===== config.mk =====
export PLATFORM = ihp-sg13g2
export DESIGN_NAME = y86_pc_status_flat
export DESIGN_NICKNAME = d
export VERILOG_FILES = /design/src/rtl/y86_pkg.sv /design/src/rtl/y86_pc_status_if.sv /design/src/rtl/y86_stat_enc.sv /design/src/rtl/y86_pc_status.sv /design/src/flat_wrapper.sv
export SDC_FILE = /design/constraint.sdc
export NUM_CORES = 1
export LEC_CHECK = 0
export BUFFER_PORTS_ARGS = -buffer_cell sg13g2_buf_2
export CAP_MARGIN = 30
export CORE_ASPECT_RATIO = 0.8
export CORE_MARGIN = 25
export CORE_UTILIZATION = 40
export CTS_CLUSTER_SIZE = 8
export DETAILED_ROUTE_END_ITERATION = 10
export PLACE_DENSITY = 0.7
export SYNTH_ARGS = -nofsm -noshare
export SYNTH_HDL_FRONTEND = slang
export SYNTH_SLANG_ARGS = --single-unit

===== constraint.sdc =====
create_clock -name clk -period 1.8 [get_ports clk]
set_input_delay 0.27 -clock clk [delete_from_list [all_inputs] [get_ports clk]]
set_output_delay 0.27 -clock clk [all_outputs]
set_load 0.01 [all_outputs]

===== src/rtl/y86_pkg.sv =====
// ---------------------------------------------------------------------------
// y86_pkg
// Shared definitions for the sequential Y86-64 core:
//   - architectural status codes (AOK/HLT/ADR/INS) and their one-hot form
//   - PC/status controller state encoding
//   - instruction codes used by fetch and decode
// No ports; imported with "import y86_pkg::*".
// ---------------------------------------------------------------------------
package y86_pkg;

    // Architectural status codes
    localparam logic [2:0] STAT_AOK = 3'd1;
    localparam logic [2:0] STAT_HLT = 3'd2;
    localparam logic [2:0] STAT_ADR = 3'd3;
    localparam logic [2:0] STAT_INS = 3'd4;

    // Instruction codes (icode field of the first instruction byte)
    localparam logic [3:0] I_HALT   = 4'h0;
    localparam logic [3:0] I_NOP    = 4'h1;
    localparam logic [3:0] I_RRMOVQ = 4'h2;
    localparam logic [3:0] I_IRMOVQ = 4'h3;
    localparam logic [3:0] I_RMMOVQ = 4'h4;
    localparam logic [3:0] I_MRMOVQ = 4'h5;
    localparam logic [3:0] I_OPQ    = 4'h6;
    localparam logic [3:0] I_JXX    = 4'h7;
    localparam logic [3:0] I_CALL   = 4'h8;
    localparam logic [3:0] I_RET    = 4'h9;
    localparam logic [3:0] I_PUSHQ  = 4'hA;
    localparam logic [3:0] I_POPQ   = 4'hB;

    // PC/status controller states
    typedef enum logic [1:0] {
        ST_IDLE      = 2'd0,
        ST_RUN       = 2'd1,
        ST_STEP_WAIT = 2'd2,
        ST_STOP      = 2'd3
    } ctrl_state_e;

    // One-hot view of the status code
    typedef struct packed {
        logic aok;
        logic halt;
        logic adr;
        logic ins;
    } stat_onehot_t;

    // Status code to one-hot decode; an unused code decodes to all zeros
    function automatic stat_onehot_t stat_decode(input logic [2:0] st);
        stat_onehot_t oh;
        oh = '{aok: 1'b0, halt: 1'b0, adr: 1'b0, ins: 1'b0};
        case (st)
            STAT_AOK: oh.aok  = 1'b1;
            STAT_HLT: oh.halt = 1'b1;
            STAT_ADR: oh.adr  = 1'b1;
            STAT_INS: oh.ins  = 1'b1;
            default:  oh      = '{aok: 1'b0, halt: 1'b0, adr: 1'b0, ins: 1'b0};
        endcase
        return oh;
    endfunction

endpackage


===== src/rtl/y86_pc_status_if.sv =====
// ---------------------------------------------------------------------------
// y86_pc_status_if
// Bus between the PC/status controller and its neighbours in the core.
//   new_pc          : next PC from pc_update
//   hlt/in_mem/in_inst : exception flags from fetch
//   pc              : current PC to fetch
//   commit          : instruction retires this cycle
//   status, aok/halt/adr/ins : architectural status and its one-hot decode
// Modports: master = the core side (drives new_pc and flags),
//           slave  = the controller (drives pc, commit, status).
// ---------------------------------------------------------------------------
interface y86_pc_status_if #(
    parameter int ADDR_W = 64
);
    logic [ADDR_W-1:0] new_pc;
    logic              hlt;
    logic              in_mem;
    logic              in_inst;
    logic [ADDR_W-1:0] pc;
    logic              commit;
    logic [2:0]        status;
    logic              aok;
    logic              halt;
    logic              adr;
    logic              ins;

    modport master (
        output new_pc, hlt, in_mem, in_inst,
        input  pc, commit, status, aok, halt, adr, ins
    );

    modport slave (
        input  new_pc, hlt, in_mem, in_inst,
        output pc, commit, status, aok, halt, adr, ins
    );
endinterface


===== src/rtl/y86_stat_enc.sv =====
// ---------------------------------------------------------------------------
// y86_stat_enc
// Combinational priority encoder for the fetch exception flags.
// Priority: hlt > in_mem > in_inst; no flag gives AOK.
// Ports:
//   hlt_i, in_mem_i, in_inst_i : fetch flags
//   exc_o     : any flag set
//   status_o  : 3-bit status code
//   onehot_o  : one-hot decode of status_o
// ---------------------------------------------------------------------------
module y86_stat_enc
    import y86_pkg::*;
(
    input  logic         hlt_i,
    input  logic         in_mem_i,
    input  logic         in_inst_i,
    output logic         exc_o,
    output logic [2:0]   status_o,
    output stat_onehot_t onehot_o
);

    logic [2:0] status_s;

    // Priority selection of the status code
    always_comb begin
        status_s = STAT_AOK;
        if (hlt_i) begin
            status_s = STAT_HLT;
        end else if (in_mem_i) begin
            status_s = STAT_ADR;
        end else if (in_inst_i) begin
            status_s = STAT_INS;
        end else begin
            status_s = STAT_AOK;
        end
    end

    assign exc_o    = hlt_i | in_mem_i | in_inst_i;
    assign status_o = status_s;
    assign onehot_o = stat_decode(status_s);

endmodule


===== src/rtl/y86_pc_status.sv =====
// ---------------------------------------------------------------------------
// y86_pc_status
// Program-counter and processor-status controller for the sequential
// Y86-64 core. Holds the PC, retires one instruction per cycle (free run)
// or per step pulse (single-step), latches the first non-AOK status and
// stops. Optional instruction-limit watchdog.
// Parameters:
//   ADDR_W    : PC width
//   RESET_PC  : PC after reset / clear
//   CNT_W     : counter width (counters wrap)
//   MAX_INSTR : watchdog limit on retired instructions, 0 = disabled
// Ports:
//   clk, rst_n    : clock, synchronous active-low reset
//   start_i       : leave IDLE; step_mode_i selects single-step
//   step_i        : retire one instruction in STEP_WAIT
//   clear_i       : synchronous return to reset values
//   bus           : slave side of y86_pc_status_if (new_pc, flags in;
//                   pc, commit, status, one-hot status out)
//   running_o     : RUN or STEP_WAIT
//   wd_trip_o     : sticky watchdog trip
//   cycle_cnt_o   : clocks spent running
//   instr_cnt_o   : retired instructions
// ---------------------------------------------------------------------------
module y86_pc_status
    import y86_pkg::*;
#(
    parameter int                ADDR_W    = 64,
    parameter logic [ADDR_W-1:0] RESET_PC  = {ADDR_W{1'b0}},
    parameter int                CNT_W     = 32,
    parameter int unsigned       MAX_INSTR = 32'd0
) (
    input  logic                clk,
    input  logic                rst_n,
    input  logic                start_i,
    input  logic                step_mode_i,
    input  logic                step_i,
    input  logic                clear_i,
    y86_pc_status_if.slave      bus,
    output logic                running_o,
    output logic                wd_trip_o,
    output logic [CNT_W-1:0]    cycle_cnt_o,
    output logic [CNT_W-1:0]    instr_cnt_o
);

    localparam logic             WD_EN    = (MAX_INSTR != 32'd0);
    localparam logic [CNT_W-1:0] WD_LIMIT = CNT_W'(MAX_INSTR);
    localparam logic [CNT_W-1:0] CNT_ONE  = CNT_W'(1);

    ctrl_state_e       state_q,     state_d;
    logic [ADDR_W-1:0] pc_q,        pc_d;
    logic [2:0]        status_q,    status_d;
    stat_onehot_t      onehot_q,    onehot_d;
    logic              wd_trip_q,   wd_trip_d;
    logic              running_q,   running_d;
    logic [CNT_W-1:0]  instr_cnt_q, instr_cnt_d;
    logic [CNT_W-1:0]  cycle_cnt_q, cycle_cnt_d;

    logic              commit_s;
    logic              attempt_s;
    logic [CNT_W-1:0]  instr_inc_s;
    logic              exc_s;
    logic [2:0]        enc_status_s;
    stat_onehot_t      enc_onehot_s;

    y86_stat_enc u_stat_enc (
        .hlt_i     (bus.hlt),
        .in_mem_i  (bus.in_mem),
        .in_inst_i (bus.in_inst),
        .exc_o     (exc_s),
        .status_o  (enc_status_s),
        .onehot_o  (enc_onehot_s)
    );

    // A cycle that would retire an instruction; only then are flags looked at
    assign attempt_s   = (state_q == ST_RUN) || ((state_q == ST_STEP_WAIT) && step_i);
    assign instr_inc_s = instr_cnt_q + CNT_ONE;

    // Next-state, commit and datapath updates; clear and reset override all
    always_comb begin
        state_d     = state_q;
        pc_d        = pc_q;
        status_d    = status_q;
        onehot_d    = onehot_q;
        wd_trip_d   = wd_trip_q;
        instr_cnt_d = instr_cnt_q;
        cycle_cnt_d = cycle_cnt_q;
        commit_s    = 1'b0;

        // rst_n is included so nothing commits during the reset cycle
        if (clear_i || !rst_n) begin
            state_d     = ST_IDLE;
            pc_d        = RESET_PC;
            status_d    = STAT_AOK;
            onehot_d    = stat_decode(STAT_AOK);
            wd_trip_d   = 1'b0;
            instr_cnt_d = {CNT_W{1'b0}};
            cycle_cnt_d = {CNT_W{1'b0}};
            commit_s    = 1'b0;
        end else begin
            case (state_q)
                ST_IDLE: begin
                    if (start_i) begin
                        state_d = step_mode_i ? ST_STEP_WAIT : ST_RUN;
                    end else begin
                        state_d = ST_IDLE;
                    end
                end
                ST_RUN, ST_STEP_WAIT: begin
                    cycle_cnt_d = cycle_cnt_q + CNT_ONE;
                    if (attempt_s) begin
                        if (exc_s) begin
                            // Faulting instruction does not retire; pc keeps its address
                            status_d = enc_status_s;
                            onehot_d = enc_onehot_s;
                            state_d  = ST_STOP;
                        end else begin
                            commit_s    = 1'b1;
                            pc_d        = bus.new_pc;
                            instr_cnt_d = instr_inc_s;
                            if (WD_EN && (instr_inc_s == WD_LIMIT)) begin
                                wd_trip_d = 1'b1;
                                state_d   = ST_STOP;
                            end else begin
                                state_d = state_q;
                            end
                        end
                    end else begin
                        state_d = state_q;
                    end
                end
                ST_STOP: begin
                    state_d = ST_STOP;
                end
                default: begin
                    state_d = ST_IDLE;
                end
            endcase
        end
    end

    assign running_d = (state_d == ST_RUN) || (state_d == ST_STEP_WAIT);

    // State and datapath registers with synchronous active-low reset
    always_ff @(posedge clk) begin
        if (!rst_n) begin
            state_q     <= ST_IDLE;
            pc_q        <= RESET_PC;
            status_q    <= STAT_AOK;
            onehot_q    <= stat_decode(STAT_AOK);
            wd_trip_q   <= 1'b0;
            running_q   <= 1'b0;
            instr_cnt_q <= {CNT_W{1'b0}};
            cycle_cnt_q <= {CNT_W{1'b0}};
        end else begin
            state_q     <= state_d;
            pc_q        <= pc_d;
            status_q    <= status_d;
            onehot_q    <= onehot_d;
            wd_trip_q   <= wd_trip_d;
            running_q   <= running_d;
            instr_cnt_q <= instr_cnt_d;
            cycle_cnt_q <= cycle_cnt_d;
        end
    end

    assign bus.pc      = pc_q;
    assign bus.commit  = commit_s;
    assign bus.status  = status_q;
    assign bus.aok     = onehot_q.aok;
    assign bus.halt    = onehot_q.halt;
    assign bus.adr     = onehot_q.adr;
    assign bus.ins     = onehot_q.ins;
    assign running_o   = running_q;
    assign wd_trip_o   = wd_trip_q;
    assign cycle_cnt_o = cycle_cnt_q;
    assign instr_cnt_o = instr_cnt_q;

endmodule


===== src/flat_wrapper.sv =====
// flat-port wrapper written by rule: the top's interface ports become plain ports
module y86_pc_status_flat import y86_pkg::*;
#(
    parameter int                ADDR_W    = 64,
    parameter logic [ADDR_W-1:0] RESET_PC  = {ADDR_W{1'b0}},
    parameter int                CNT_W     = 32,
    parameter int unsigned       MAX_INSTR = 32'd0
)
  (clk, rst_n, start_i, step_mode_i, step_i, clear_i, running_o, wd_trip_o, cycle_cnt_o, instr_cnt_o, bus_new_pc, bus_hlt, bus_in_mem, bus_in_inst, bus_pc, bus_commit, bus_status, bus_aok, bus_halt, bus_adr, bus_ins);
  y86_pc_status_if #(.ADDR_W(ADDR_W)) bus_i ();
  input  logic clk;
  input  logic rst_n;
  input  logic start_i;
  input  logic step_mode_i;
  input  logic step_i;
  input  logic clear_i;
  output logic running_o;
  output logic wd_trip_o;
  output logic [CNT_W-1:0] cycle_cnt_o;
  output logic [CNT_W-1:0] instr_cnt_o;
  input wire logic [$bits(bus_i.new_pc)-1:0] bus_new_pc;
  input wire logic [$bits(bus_i.hlt)-1:0] bus_hlt;
  input wire logic [$bits(bus_i.in_mem)-1:0] bus_in_mem;
  input wire logic [$bits(bus_i.in_inst)-1:0] bus_in_inst;
  output wire logic [$bits(bus_i.pc)-1:0] bus_pc;
  output wire logic [$bits(bus_i.commit)-1:0] bus_commit;
  output wire logic [$bits(bus_i.status)-1:0] bus_status;
  output wire logic [$bits(bus_i.aok)-1:0] bus_aok;
  output wire logic [$bits(bus_i.halt)-1:0] bus_halt;
  output wire logic [$bits(bus_i.adr)-1:0] bus_adr;
  output wire logic [$bits(bus_i.ins)-1:0] bus_ins;
  assign bus_i.new_pc = bus_new_pc;
  assign bus_i.hlt = bus_hlt;
  assign bus_i.in_mem = bus_in_mem;
  assign bus_i.in_inst = bus_in_inst;
  assign bus_pc = bus_i.pc;
  assign bus_commit = bus_i.commit;
  assign bus_status = bus_i.status;
  assign bus_aok = bus_i.aok;
  assign bus_halt = bus_i.halt;
  assign bus_adr = bus_i.adr;
  assign bus_ins = bus_i.ins;
  y86_pc_status #(.ADDR_W(ADDR_W), .RESET_PC(RESET_PC), .CNT_W(CNT_W), .MAX_INSTR(MAX_INSTR)) u_core (.clk(clk), .rst_n(rst_n), .start_i(start_i), .step_mode_i(step_mode_i), .step_i(step_i), .clear_i(clear_i), .bus(bus_i), .running_o(running_o), .wd_trip_o(wd_trip_o), .cycle_cnt_o(cycle_cnt_o), .instr_cnt_o(instr_cnt_o));
endmodule

; ---- Word-level counts from Yosys, hierarchy flattened
; Index checks and enable logic that the tools add are counted.
[classes]
bitwise_logic = 4
order_cmp = 0
n_div = 0
reduce_logical = 10
addsub = 2
eq_ne = 9
muxes = 17
shifts = 0
multipliers = 0
[ops]
columns = op, n
row1 = "32-bit by 1-bit adder with 32-bit output, second input constant", 2
row2 = 2-bit 2-to-1 mux, 5
row3 = 3-bit 2-to-1 mux, 3
row4 = 1-bit 2-to-1 mux, 8
row5 = "2-bit equality test, second input constant", 3
row6 = "3-bit by 2-bit equality test with 1-bit output, second input constant", 2
row7 = 2-bit one-hot mux with 3 select lines, 1
row8 = 3-bit AND reduction, 2
row9 = "2-bit by 1-bit equality test with 1-bit output, second input constant", 2
row10 = 2-bit OR reduction, 2
row11 = "3-bit by 1-bit equality test with 1-bit output, second input constant", 1
row12 = "3-bit equality test, second input constant", 1
row13 = 1-bit logical OR, 3
row14 = 2-bit zero test, 1
row15 = 1-bit inverter, 2
row16 = 1-bit OR, 2
row17 = 1-bit logical AND, 1
row18 = 1-bit zero test, 1
[word_totals]
romBits = 0
in_bits = 73
ram_bits = 0
latchBits = 0
mem_count = 0
out_inout_bits = 138
reg_bits = 138

; ---- Depth between registers and ports, before layout
[depth]
depth_word = 8
depth_mapped = 8
ltp_nobuf = 5

; ---- Cells and area by module
; Synthesis repeated with hierarchy kept, for this count alone.
[hier_totals]
cells_unflattened = 698
area_unflattened_um2 = 11902.5
[modules_own_cells]
columns = module, n_inst, cells_each, area_per_inst_um2
row1 = y86_pc_status, 1, 688, 11819.0
row2 = y86_stat_enc, 1, 10, 83.5

; ---- Worst setup path before layout
; No wires, ideal clock.
[synth_timing]
path_type = reg2reg
from = register u_core.cycle_cnt_q[8], in the netlist u_core.cycle_cnt_o[8]
to = register u_core.cycle_cnt_q[31], in the netlist u_core.cycle_cnt_o[31]
period_less_slack_ns = 1.445
path_buffers = 3
required_time_ns = 1.678
arrival_ns = 1.323
path_stages_with_launch = 9
slack_ns = 0.355
path_cell_list = dfrbpq_1 buf_8 and4_1 buf_8 nand4_1 or4_1 buf_4 nor4_2 mux2_1
[synth_via]
elab_chain_len = 1
[synth_rtl]
columns = element, line_no
row1 = "start, declared", y86_pc_status.sv:56  ; logic [CNT_W-1:0] cycle_cnt_q, cycle_cnt_d;
row2 = "start signal, assigned", y86_pc_status.sv:153  ; cycle_cnt_q <= {CNT_W{1'b0}};
row3 = "start signal, assigned", y86_pc_status.sv:162  ; cycle_cnt_q <= cycle_cnt_d;
row4 = 32-bit by 1-bit adder with 32-bit output, y86_pc_status.sv:109  ; cycle_cnt_d = cycle_cnt_q + CNT_ONE;
; Every way passes these cells.
; A chain may end at the register's enable or synchronous reset.

; ---- Worst setup path after layout
[layout_timing]
from = register u_core.instr_cnt_q[1], in the netlist u_core.instr_cnt_o[1]
to = register u_core.instr_cnt_q[29], in the netlist u_core.instr_cnt_o[29]
[layout_via]
elab_chain_len = 1
[layout_rtl]
columns = element, line_no
row1 = "start, declared", y86_pc_status.sv:55  ; logic [CNT_W-1:0] instr_cnt_q, instr_cnt_d;
row2 = "start signal, assigned", y86_pc_status.sv:152  ; instr_cnt_q <= {CNT_W{1'b0}};
row3 = "start signal, assigned", y86_pc_status.sv:161  ; instr_cnt_q <= instr_cnt_d;
row4 = 32-bit by 1-bit adder with 32-bit output, y86_pc_status.sv:76  ; assign instr_inc_s = instr_cnt_q + CNT_ONE;
; Every way passes these cells.

==> results.toml <==
[status]
status = "complete, but fails checks"
failed_checks = "max-fanout violations"

[synthesis]
synthFlopType = "sg13g2_dfrbpq_1"
synth_warn = 1
netlist_instances = 679
synth.most_common_cell = "sg13g2_nand2_1"
synth-seq-area-share_pct = 57.3
synth_seq_cells = 137
synth.top_cells.by_area = "sg13g2_dfrbpq_1 57%, sg13g2_nand2_1 9.4%, sg13g2_a21oi_1 6.7%"
yosysTopAreaCell = "sg13g2_dfrbpq_1"
synth_area_um2 = 11700
synth.cells.most_frequent = "152 x sg13g2_nand2_1, 137 x sg13g2_dfrbpq_1, 86 x sg13g2_a21oi_1, 50 x sg13g2_nor2_1, 36 x sg13g2_buf_1"
synth_cell_types = 33
netlist.area_leader.share_pct = 57.3
synth_area_per_cell_um2 = 17.2

[sta]
setup-tns-final_ns = 0
final.period_utilization_pct = 86.6
slew_headroom_pct = 88.4
rsz_0062_raised_after_global_routing = "no"
timing.final.max_slew_violations = 0
number_of_max_fanout_violations_in_the_final_report = 1
fin_skew_ns = 0.00670
max_clock_freq_ghz = 0.641
finalSetupViolCount = 0
final_critical_path_setup_slack_ns = 0.241
period_minus_slack_ns = 1.56
hold_viol = 0
worst-slew-pin-transition_ns = 0.291

[routing]
detailroute.via_count = 5643
detail-route-antenna-nets = 0
routed_vias_inst = 5.15
postRouteWirelength_um = 27400
remaining_drc_errors = 0
initialDrtViolationCount = 247
drt-pass1-iter-count = 4
routed_wire_length_per_instance_um = 25.1

[placement]
port_buffers = 209
dp_slack_ns = 0.227
routability_cong = 0.552
post-dp-hpwl_um = 22200

[run]
maxCapViolCount = 0

[worst_setup_path]
slowest_stage = "sg13g2_nor4_1"
worstSetupStartpointType = "flip-flop"
critical_path_end_type = "flip-flop"
worst-endpoint-required_ns = 2.04
worst_path_dominant_cell_family = "simple AND/OR/NAND/NOR gates"
startpoint = "u_core.instr_cnt_o[1]"
regToRegStartpoint = "u_core.instr_cnt_o[1]"
crit_path_max_incr_delay_ns = 0.27
path_max_fanout = 8
timing.setup.critical_path_class = "reg -> reg"
worstPathCellList = "nand4_1 > nor4_1 > nand3_1 > buf_1 > or3_1 > a21oi_1"
timing.critical_path.buf_inv = 1
critPathArrivalTime_ns = 1.80

[grt]
first_global_vias = 5831
globalRouteTotalUtil_pct = 7.38
antenna_found_initial = 0
grt_start_max_net_pins = 17
grt_first_pass_wirelength_um = 41400
grt_overflow = 0

[pwr]
power.total_uw = 8060
p_per_area_nw_per_um2 = 498
leakage_power_figure_uw = 0.880
vdd_ir_drop_max_v = 0.0106

[floorplan]
ioPinCount = 211
rows = 40
die_area_um2 = 49000
initial_core_util_pct = 40.6
die_width_um = 241
nWellTaps = 0
core_region_area_um2 = 28800
die_h_um = 203

[clocking]
ctsHtreeMaxLevel = 5
inserted_clock_buffers = 49
cts_tree = "built"
buffer_levels_on_the_longest_clock_path = 3
ctsHoldBuffers = 0
worst_skew_pair.late_latency_ns = 0.37
clock_sink_count = 137
cts.root.buffer_cell = "sg13g2_buf_8"
cts_setup_buffers = 0
cts.clk_slew.worst_paths_ns = 0.02
post_cts_resize_count = 0

[cells_and_area]
antenna_cells = 0
area.sequential_um2 = 6710
fin_nets = 1161
post_route_cells_drive_above_1_share_pct = 24.6
multiInputGateArea_um2 = 4450
areaGrowthSynthToFinish_pct = 38.2
n_fill_cell = 1597

[min_path]
hold_path_startpoint = "bus_new_pc[31]"
holdCritPathClass = "in -> reg"
state kept, by name, indices dropped and copies added, names as in the netlist:
name,cells
u_core.bus.pc,64
u_core.cycle_cnt_o,32
u_core.instr_cnt_o,32
u_core.bus.status,3
u_core.state_q,2
u_core.bus.adr,1
u_core.bus.aok,1
u_core.bus.halt,1
u_core.running_o,1
kinds of logic after synthesis:
kind of cell	synth area share [%]
mux	0.310
simple gates	23.7
xor+xnor	5.45
buf+inv	4.54
compound gates	8.55
flops	57.3
other cells	0.124
routing by layer:
metal	routed length, um	vias to the layer above	GRT usage [%]
Metal1	-	3082	-
Metal2	15300	2511	18.0
Metal3	11900	47	12.1
Metal4	204	3	0
Metal5	9	-	0
cells in the final DEF (no fill, tap or decap), drive strengths merged, types with 13 or more instances in the layout:
cell type / count
a21oi: 86
nor2: 51
buf: 322
nand2: 152
nand3: 21
xnor2: 21
xor2: 23
or3: 14
nand4: 24
and2: 13
dfrbpq: 137
tiehi: 137
o21ai: 19
inv: 22
layout make-up:
class | count | share of cell area, %
flip-flops and latches | 137 | 41.5
multi-input cells | 476 | 27.5
repair buffers | 273 | 14.8
clock buffers | 49 | 9.29
tie cells | 138 | 6.19
inverters | 13 | 0.437
clock inverters | 9 | 0.303
metrics by stage:
stage / instance area (um2) / std cells / util (%) / hold WS (ns)
final: 16200 / 1095 / 56.2 / 0.0739
after global placement: 14600 / 1037 / 50.8 / 0.284
after CTS: 16200 / 1095 / 56.2 / 0.0495
after floorplan: 12700 / 815 / - / 0.303
after detailed placement: 14600 / 1037 / 50.8 / 0.290
after global routing: 16200 / 1095 / 56.2 / 0.0404
final timing paths:
check	end	slack [ns]	cells past startpoint
worst max-delay path	u_core.instr_cnt_o[29]	0.24	6
worst min-delay path	u_core.bus.pc[31]	0.07	3
worst max register to register	u_core.instr_cnt_o[29]	0.24	6
worst min register to register	u_core.bus.pc[39]	0.29	2
tightest hold or removal path, cell delays in order:
cell,delay [ns]
sg13g2_buf_2,0.06
sg13g2_nand2_1,0.03
sg13g2_a21oi_1,0.04
where the power goes:
part           switching, uW  internal (uW)
Clock                   1100           2640
Combinational            108           68.2
Sequential              5.48           4130
Total                   1210           6850
Note: power is estimated with default switching activity, not from simulation.
